[src/rtl/sram_c_drain.sv]
// rtl/sram_c_drain.sv - burst read-out of sram_C into a valid/ready byte stream
// Defining DRAIN_CHKSUM_EN appends a mod-2^DATA_W sum trailer byte to every run.
module sram_c_drain #(
  parameter int ADDR_W     = 10,
  parameter int DATA_W     = 8,
  parameter int FIFO_DEPTH = 4
) (
  input  logic              clk,
  input  logic              rst,
  input  logic              start,
  input  logic [ADDR_W-1:0] base_addr,
  input  logic [ADDR_W:0]   length,
  input  logic              abort,
  output logic              busy,
  output logic              done,
  output logic              sram_ce,
  output logic [ADDR_W-1:0] sram_addr,
  input  logic [DATA_W-1:0] sram_dout,
  output logic [DATA_W-1:0] out_data,
  output logic              out_valid,
  input  logic              out_ready
);

  localparam int PTR_W = (FIFO_DEPTH > 1) ? $clog2(FIFO_DEPTH) : 1;
  localparam int CNT_W = PTR_W + 1;
  localparam logic [PTR_W-1:0]  PTR_ONE  = PTR_W'(1);
  localparam logic [ADDR_W-1:0] ADDR_ONE = ADDR_W'(1);
  localparam logic [ADDR_W:0]   LEN_ONE  = (ADDR_W+1)'(1);

  typedef enum logic [2:0] {
    S_IDLE,
    S_RUN,
    S_DRAIN,
`ifdef DRAIN_CHKSUM_EN
    S_CHK,
`endif
    S_DONE
  } state_t;

  state_t             state_q, state_d;
  logic [ADDR_W-1:0]  addr_q, addr_d;
  logic [ADDR_W:0]    issue_q, issue_d;
  logic [ADDR_W:0]    accept_q, accept_d;
  logic               inflight_q, inflight_d;
  logic [DATA_W-1:0]  mem_q [FIFO_DEPTH];
  logic [PTR_W-1:0]   wr_ptr_q, wr_ptr_d;
  logic [PTR_W-1:0]   rd_ptr_q, rd_ptr_d;
  logic [CNT_W-1:0]   count_q, count_d;
`ifdef DRAIN_CHKSUM_EN
  logic [DATA_W-1:0]  sum_q, sum_d;
`endif

  logic              fifo_push;
  logic              fifo_pop;
  logic              flush;
  logic [DATA_W-1:0] fifo_head;

  assign fifo_head = mem_q[rd_ptr_q];
  assign busy      = (state_q != S_IDLE);
  assign done      = (state_q == S_DONE);
  assign sram_addr = addr_q;

`ifdef DRAIN_CHKSUM_EN
  assign out_valid = (count_q != '0) || (state_q == S_CHK);
  assign out_data  = (state_q == S_CHK) ? sum_q : fifo_head;
`else
  assign out_valid = (count_q != '0);
  assign out_data  = fifo_head;
`endif

  always_comb begin
    state_d    = state_q;
    addr_d     = addr_q;
    issue_d    = issue_q;
    accept_d   = accept_q;
    sram_ce    = 1'b0;
    flush      = 1'b0;
    fifo_pop   = 1'b0;
    fifo_push  = inflight_q;
    wr_ptr_d   = wr_ptr_q;
    rd_ptr_d   = rd_ptr_q;
    count_d    = count_q;
`ifdef DRAIN_CHKSUM_EN
    sum_d      = sum_q;
`endif

    // Credit: FIFO slots already taken plus the read still returning.
    if (state_q == S_RUN && issue_q != '0 &&
        (count_q + CNT_W'(inflight_q)) < CNT_W'(FIFO_DEPTH)) begin
      sram_ce = 1'b1;
    end
    if ((state_q == S_RUN || state_q == S_DRAIN) && count_q != '0 && out_ready) begin
      fifo_pop = 1'b1;
    end
    inflight_d = sram_ce;

    if (sram_ce) begin
      addr_d  = addr_q + ADDR_ONE;
      issue_d = issue_q - LEN_ONE;
    end
    if (fifo_pop) begin
      accept_d = accept_q - LEN_ONE;
`ifdef DRAIN_CHKSUM_EN
      sum_d    = sum_q + fifo_head;
`endif
    end

    case (state_q)
      S_IDLE: begin
        if (start) begin
          addr_d   = base_addr;
          issue_d  = length;
          accept_d = length;
`ifdef DRAIN_CHKSUM_EN
          sum_d    = '0;
          state_d  = (length == '0) ? S_CHK : S_RUN;
`else
          state_d  = (length == '0) ? S_DONE : S_RUN;
`endif
        end
      end
      S_RUN: begin
        if (issue_d == '0) state_d = S_DRAIN;
      end
      S_DRAIN: begin
`ifdef DRAIN_CHKSUM_EN
        if (accept_d == '0) state_d = S_CHK;
`else
        if (accept_d == '0) state_d = S_DONE;
`endif
      end
`ifdef DRAIN_CHKSUM_EN
      S_CHK: begin
        if (out_ready) state_d = S_DONE;
      end
`endif
      S_DONE: begin
        state_d = S_IDLE;
      end
      default: begin
        state_d = S_IDLE;
      end
    endcase

    // Abort drops everything, including a read returning this cycle.
    if (abort && state_q != S_IDLE) begin
      state_d    = S_IDLE;
      issue_d    = '0;
      accept_d   = '0;
      inflight_d = 1'b0;
      flush      = 1'b1;
      fifo_push  = 1'b0;
      fifo_pop   = 1'b0;
`ifdef DRAIN_CHKSUM_EN
      sum_d      = '0;
`endif
    end

    if (flush) begin
      wr_ptr_d = '0;
      rd_ptr_d = '0;
      count_d  = '0;
    end else begin
      if (fifo_push) wr_ptr_d = wr_ptr_q + PTR_ONE;
      if (fifo_pop)  rd_ptr_d = rd_ptr_q + PTR_ONE;
      count_d = count_q + CNT_W'(fifo_push) - CNT_W'(fifo_pop);
    end
  end

  always_ff @(posedge clk) begin
    if (rst) begin
      state_q    <= S_IDLE;
      addr_q     <= '0;
      issue_q    <= '0;
      accept_q   <= '0;
      inflight_q <= 1'b0;
      wr_ptr_q   <= '0;
      rd_ptr_q   <= '0;
      count_q    <= '0;
`ifdef DRAIN_CHKSUM_EN
      sum_q      <= '0;
`endif
      for (int i = 0; i < FIFO_DEPTH; i++) begin
        mem_q[i] <= '0;
      end
    end else begin
      state_q    <= state_d;
      addr_q     <= addr_d;
      issue_q    <= issue_d;
      accept_q   <= accept_d;
      inflight_q <= inflight_d;
      wr_ptr_q   <= wr_ptr_d;
      rd_ptr_q   <= rd_ptr_d;
      count_q    <= count_d;
`ifdef DRAIN_CHKSUM_EN
      sum_q      <= sum_d;
`endif
      if (fifo_push) begin
        mem_q[wr_ptr_q] <= sram_dout;
      end
    end
  end

endmodule

[config.mk]
export PLATFORM = asap7
export DESIGN_NAME = sram_c_drain
export DESIGN_NICKNAME = d
export VERILOG_FILES = /design/src/rtl/sram_c_drain.sv
export SDC_FILE = /design/constraint.sdc
export NUM_CORES = 1
export LEC_CHECK = 0
export ABC_AREA = 1
export CAP_MARGIN = 20
export CORE_MARGIN = 1
export CORE_UTILIZATION = 43
export CORNER = TC
export DETAILED_ROUTE_END_ITERATION = 6
export DONT_BUFFER_PORTS = 1
export PLACE_DENSITY_LB_ADDON = 0.25
export SLEW_MARGIN = 30
export SYNTH_ARGS = -nofsm -noshare
export SYNTH_HDL_FRONTEND = slang
export SYNTH_SLANG_ARGS = --single-unit
[constraint.sdc]
# times in ps, capacitances in fF
create_clock -name clk -period 810 [get_ports clk]
set_input_delay 121.5 -clock clk [delete_from_list [all_inputs] [get_ports clk]]
set_output_delay 121.5 -clock clk [all_outputs]
set_load 2 [all_outputs]
==> results, run 1 <==
- The type of the tightest min-delay check is in2reg.
- The power per standard cell area is about 5900 nW/um^2.
- Hold repair after CTS inserted 0 buffers.
- The first routing iteration left 61 violations.
- Setup repair after global routing left no endpoint under its margin.
- Prior to clock tree synthesis, the placed netlist has a worst setup slack of 415 ps.
- The detail route stage leaves a number of antenna-violating nets equal to 0.
- The setup skew after layout is 4.50 ps.
- For the pin with the worst max-slew slack, the measured transition is 130 ps.
- The via count of the first global-routing pass is 4085.
- The final-report hold violation count is 0.
- The global router's overall resource usage is 0.0806.
- Summed over all cells, the static leakage comes to 57.7 nW.
- Setup total negative slack on the finished layout was measured at 0 ps.
- 56 I/O pins were placed.
- The synthesized flop and latch total is 76.
- For this run, the top clock speed supported by timing is 2.14 GHz.
- The total standard cell area after synthesis is 64.4 sq um.
- The post-CTS setup buffer count is 0.
- The final critical delay including setup and external delays is 466 ps.
- The first-pass iteration count of the detailed router is 4.
- The proportion of layout cells with a drive suffix above 1 is 0.181.
- The worst pin sits at a relative slew slack of 0.594.
- The sum of net half-perimeters after detailed placement is 970 um.
- The average via count per standard cell is 6.85.
- For this block, the via count after detailed routing is 4214.
- The delay of the slowest cell on the worst path is about 110 ps.
- The worst reg-to-reg path cell count is 13.
- The critical setup path kind is reg2out.
- In this run, post-CTS repair resized a total of 0 instances.
- The master cell of the clock root buffer is BUFx4.
- The sequential-to-total area share from yosys stat is 0.344.
- The total nets after synthesis is 558.
- The average detailed-routed wire length per instance is about 2.1 um.
- After floorplanning, the core was sized to cover 148 sq um.
- The clock passes through at most 2 buffers.
- Dividing the synthesized area by the synthesized cell count gives 0.123 sq um.
- The worst setup path is captured at an output pin.
- The number of violations of the max-capacitance limit is 0.
- In the finished design, the share of the clock period the worst path needs comes to 0.576.
- Synthesis produced a netlist whose cell count is 523.
- The aggregate global routing overflow is 0.
- The run finished with clean final reports.
- Setup violations remaining at the end of the flow were counted as 0.
- At the end of routability-driven placement, the weighted congestion stood at approximately 0.56.
- The number of input and output port buffers inserted is 0.
- The deepest level of the CTS H-tree is 3.
- The top cell types in the final layout, fill and taps aside, are INVx1 (81), DFFHQNx1 (76), NAND2x1 (59).
- The worst register-to-register path begins at count_q[0].
- In this run the vertical extent of the chip is 14.2 um.
- The data required time at the worst endpoint is 689 ps.
- The number of warnings printed during yosys synthesis is 1.
- The initial standard-cell utilization of the core is 0.434.
- 0 antenna diodes ended up in the layout.
- The worst-case IR drop observed on VDD is ~1.7 mV.
- The total clock buffers created by CTS is 9.
- The area growth from synthesis to layout is 6.23%.
- The die is 14.2 um wide.
- In this run the worst setup path terminates at out_data[1].
- The minimum setup slack in the final design is approximately 340 ps.
- The die covers 203 sq um.
- The kind of cell adding the most delay to the critical path is flip-flops.
- The global-route wire length before repair is 2000 um.
- The clock sink count is 76.
- Clock-pin slew was measured on the worst setup and hold paths at 26 ps.
- The reg-to-reg setup timing slack is just over 400 ps.
- The total count of max-transition violations in the final report was 0.
- The total detailed-routing wirelength is 1270 um.
- At the worst endpoint, the arrival time is 345 ps.
- The critical path runs through a total of 4 cells.
- TritonCTS built the clock tree.
- At the later pin of the worst-skew pair, clock insertion delay measures 65 ps.
- The largest individual stage delay along the critical path comes from the cell DFFHQNx1.
- The worst-path maximum fanout is 17.
- The number of buffer and inverter stages on the critical path is 1.
- In this run the critical register-to-register path is captured at state_q[0].
- In this run the core area contains 45 standard-cell rows.
- The pin count of the biggest net entering global routing is 26.
- The number of library cell types mapped by synthesis is 36.
- The most numerous cell type found on the critical path is AO21x1.
- The final net count is 556.
- The number of remaining DRC errors is 0.
- The most common cell after layout, fill and taps aside is INVx1.
- The element type at the critical path start is a flop.
- Walking the worst path, the cells encountered are INVx1, AO21x1, AO21x1, NAND2x1.
## sequential cells by signal (all words and copies together), names as in the netlist, named ones only
signal	count
accept_q	11
sram_addr	10
state_q	2
mem_q	32
wr_ptr_q	2
rd_ptr_q	2
inflight_q	1
issue_q	11
count_q	3
## how the worst min path moves through the flow
stage | to | startpoint | depth (start not counted)
2_1_floorplan | mem_q[0][0] | mem_q[0][0] | 2
3_3_place_gp | mem_q[2][7] | mem_q[2][7] | 2
3_5_place_dp | mem_q[0][2] | mem_q[0][2] | 2
4_1_cts | sram_addr[8] | base_addr[8] | 2
5_1_grt | sram_addr[8] | base_addr[8] | 2
6_report | sram_addr[8] | base_addr[8] | 2
## final cells by class
cell class | count | area (sq um)
Clock inverter | 3 | 0.262
Sequential cell | 76 | 22.2
Clock buffer | 12 | 2.00
Multi-Input combinational cell | 342 | 36.9
Inverter | 88 | 3.98
Timing Repair Buffer | 4 | 0.467
Tap cell | 90 | 2.62
Fill cell | 781 | 79.9
## through the flow
step | utilization | std cells | cell area, sq um | hold WS, ps | total power (W)
floorplan | - | 523 | 64.4 | 63.9 | 0.000298
global placement | 0.444 | 598 | 65.8 | 65.3 | 0.000310
detailed placement | 0.446 | 600 | 66.1 | 65.3 | 0.000313
CTS | 0.461 | 615 | 68.4 | 55.8 | 0.000403
global route | 0.461 | 615 | 68.4 | 52.7 | 0.000414
finish | 0.461 | 615 | 68.4 | 57.6 | 0.000401
## layer usage
layer / share of wire / global-route usage / wire [um] / vias to the layer above
M4: 0.097 / 0.0337 / 124 / 49
M7: 0 / 0 / 0 / -
M3: 0.47 / 0.159 / 602 / 214
M1: - / - / - / 1710
M2: 0.39 / 0.170 / 495 / 2241
M6: 0 / 0 / 0 / 0
M5: 0.039 / 0.0316 / 50 / 0
## power by group
group,internal (W),total (W),switching [W]
clock network,0.0000515,0.0000935,0.0000420
logic,0.0000613,0.000162,0.000101
registers,0.000132,0.000146,0.0000133
total,0.000245,0.000401,0.000156
## cell usage after synthesis, drive strengths merged
library cell,number,area (sq um)
AND4,4,0.408
OAI21,22,2.57
AOI21,32,3.73
INV,88,3.98
OA211,1,0.117
OA21,23,2.35
AO21,50,4.37
NAND2,67,6.33
XOR2,15,2.43
XNOR2,3,0.481
AND5,1,0.117
AO221,1,0.146
AND2,9,0.846
OR4,4,0.408
DFFHQN,76,22.2
AO22,24,3.15
FA,1,0.204
AND3,27,2.39
OR2,2,0.175
AO31,1,0.233
AO32,1,0.117
NOR2,30,2.92
NAND3,13,2.35
AOI211,1,0.175
BUF,17,1.34
OR3,10,0.875
## kinds of logic (layout without fill, tap and decap cells)
logic type / Yosys count / in the layout / synth area share
flops: 76 / 76 / 0.344
fa+ha+maj: 1 / 1 / 0.00317
compound gates: 156 / 156 / 0.263
simple gates: 167 / 167 / 0.261
buf+inv: 105 / 107 / 0.0827
xor+xnor: 18 / 18 / 0.0453
No activity file was read; power rests on OpenSTA's default activity.
==> run 2: changes to the inputs <==
==> constraint.sdc (replaced) <==
# times in ps, capacitances in fF
create_clock -name clk -period 390 [get_ports clk]
set_input_delay 58.5 -clock clk [delete_from_list [all_inputs] [get_ports clk]]
set_output_delay 58.5 -clock clk [all_outputs]
set_load 2 [all_outputs]
==> results, run 2 (synthesis results as in run 1) <==
- The master cell of the clock root buffer is BUFx4.
- The cell leakage power is 58.5 nW (+1.5%).
- The number of routed nets with antenna violations was 0 (unchanged).
- The initial standard-cell utilization of the core is 0.434 (unchanged).
- The count of final setup violators was 0 (unchanged).
- Leaving out fill and tap cells, the most frequent cells in the layout are INVx1 (81), DFFHQNx1 (76), NAND2x1 (59).
- The sum of net half-perimeters after detailed placement came to 937 um (-3.4%).
- The data required time at the worst endpoint is 441 ps (-248 ps).
- The die extent in y is 14.2 um (unchanged).
- The critical path is of the reg2reg type.
- The clock sink count came to 76 (unchanged).
- The headroom to the max-slew limit is 0.599 (+0.00541).
- In the final layout, the registers with the most flip-flops are mem_q: 32 flops, accept_q: 11 flops, issue_q: 11 flops.
- The weighted congestion reported at the end of routability-driven placement is 0.558 (+0.49%).
- The worst-path maximum fanout is 6 (-11).
- The proportion of layout cells with a drive suffix above 1 was 0.205 (+0.0242).
- The measured slew at the worst slew-check pin was 128 ps (-1.73 ps).
- The flow ran to the end, and the final reports show no timing, DRC or antenna violations.
- The pin count of the biggest net entering global routing is 27 (+3.8%).
- The number of violations of the max-capacitance limit is 0 (unchanged).
- The finished layout cell area is 69.3 sq um (+1.3%).
- The aggregate global routing overflow is 0 (unchanged).
- The power per standard cell area is 12000 nW/um^2 (+100%).
- The via count was 4313 (+2.3%).
- The arrival time reported for the critical path endpoint is 426 ps (+81 ps).
- The clock transition at the register clock pins on the worst setup and hold paths after CTS is 29 ps (+3 ps).
- The area of the die is 203 sq um (unchanged).
- The maximum vdd ir drop came to 2.82 mV (+62%).
- The number of input and output port buffers inserted is 0 (unchanged).
- The total count of max-transition violations in the final report is 0 (unchanged).
- The average detailed-routed wire length per instance is 2.00 um (-3.1%).
- The die width came to 14.2 um (unchanged).
- The count of pins on the block boundary is 56 (unchanged).
- The global router's overall resource usage is 0.0806 (about the same).
- The average via count per standard cell is 6.84 (-0.25%).
- Subtracting the final worst setup slack from the clock period gives 375 ps.
- The clock insertion delay at the later pin of the skew report is 66 ps (about the same).
- The worst setup path is launched from a flop.
- The number of remaining DRC errors is 0 (unchanged).
- From synthesis to final layout, the design area changed by 7.63%.
- The final net count was 571 (+2.7%).
- The initial DRC count is 53 (-13%).
- The global-route wire length before repair is 2010 um (+0.30%).
- The buffer levels on the longest clock path was 2 (unchanged).
- The setup skew after layout is 4.64 ps (+0.145 ps).
- The final hold slack is 1.79 ps (-55.8 ps).
- The total clock buffers created by CTS was 9 (unchanged).
- Static timing analysis puts the maximum clock frequency at between 2 and 3 GHz.
- The deepest level of the CTS H-tree is 3 (unchanged).
- The number of flip-flops in the largest register is 32 (unchanged).
- In the finished design, the share of the clock period the worst path needs comes to 0.962.
- The most common cell after layout, fill and taps aside is INVx1.
- The post-detailed-placement cell area came to 66.3 sq um (+0.22%).
- The quantity of gates resized following cts is 0 (unchanged).
- The final setup TNS is 0 ps (unchanged).
- The number of cell rows is 45 (unchanged).
- The total detailed-routing wirelength came to 1270 um (-0.55%).
- The placeable core area is 148 sq um (unchanged).
- mem_q holds more flip-flops than any other register.
- The worst hold path belongs to the class in2reg.
- The via count of the first global-routing pass is 4071 (-0.34%).
- The kind of end point of the critical path is a flop.
- The first-pass iteration count of the detailed router is 3 (-1).
- The final-report hold violation count came to 0 (unchanged).
- TritonCTS built the clock tree.
- The antenna diode count was 0 (unchanged).
- Setup repair after global routing left no endpoint under its margin.
run 2: cell types whose count changed in the layout (fill, tap and decap cells not counted), sizes merged:
cell  change
BUF      +14
INV       +2
run 2: critical path, cell delays in order (launching register included):
cell      delay [ps]
DFFHQNx1          85
INVx2             23
NAND2x2           21
AOI211x1          69
NAND3x2           51
NOR2x1            19
XOR2x2            42
NOR2x1            15
AO31x2            22
AOI21x1           10
run 2: final cells by class:
type                    count  area (sq um)
multi-input cells         342          36.9
well taps                  90          2.62
inverters                  88          3.98
flip-flops and latches     76          22.2
clock inverters             5         0.583
repair buffers             19          1.49
clock buffers              11          1.56
fillers                   768          79.0
run 2: per-layer routing:
layer  routed length [um]  share of wire  global-route usage  vias to the layer above
M2                    483           0.38               0.175                     2313
M6                      0              0                   0                        0
M4                    120          0.095              0.0272                       43
M3                    607           0.48               0.161                      216
M1                      -              -                   -                     1741
M5                     54          0.043              0.0302                        0
M7                      0              0                   0                        -
run 2: final timing paths:
kind	slack (ps)	to	startpoint	cells past startpoint
worst max register to register	15	state_q[1]	state_q[0]	9
worst min register to register	65	mem_q[2][4]	mem_q[2][4]	2
worst min-delay path	2	issue_q[9]	length[9]	2
worst max-delay path	15	state_q[1]	state_q[0]	9
run 2: through the flow:
| stage | util | setup WS [ps] | std cells | power, W |
|---|---|---|---|---|
| 3_3_place_gp | 0.447 | 25.1 | 603 | 0.000650 |
| 4_1_cts | 0.466 | 17.9 | 628 | 0.000832 |
| 5_1_grt | 0.467 | 1.87 | 631 | 0.000858 |
| 2_1_floorplan | - | 42.7 | 523 | 0.000620 |
| 3_5_place_dp | 0.447 | 20.3 | 603 | 0.000653 |
| 6_report | 0.467 | 14.8 | 631 | 0.000829 |
run 2: where the power goes:
part | leakage (nW) | switching, W | internal (W) | total [W]
Sequential | 16.8 | 0.0000279 | 0.000274 | 0.000302
Clock | 2.86 | 0.0000984 | 0.0000871 | 0.000185
Combinational | 38.8 | 0.000210 | 0.000131 | 0.000341
Total | 58.5 | 0.000336 | 0.000493 | 0.000829
run 2: repair_timing:
item / 4_1_cts / 5_1_grt
endpoints found under the hold margin: 25 / 4
setup buffers: 0 / 0
hold buffers: 9 / 3
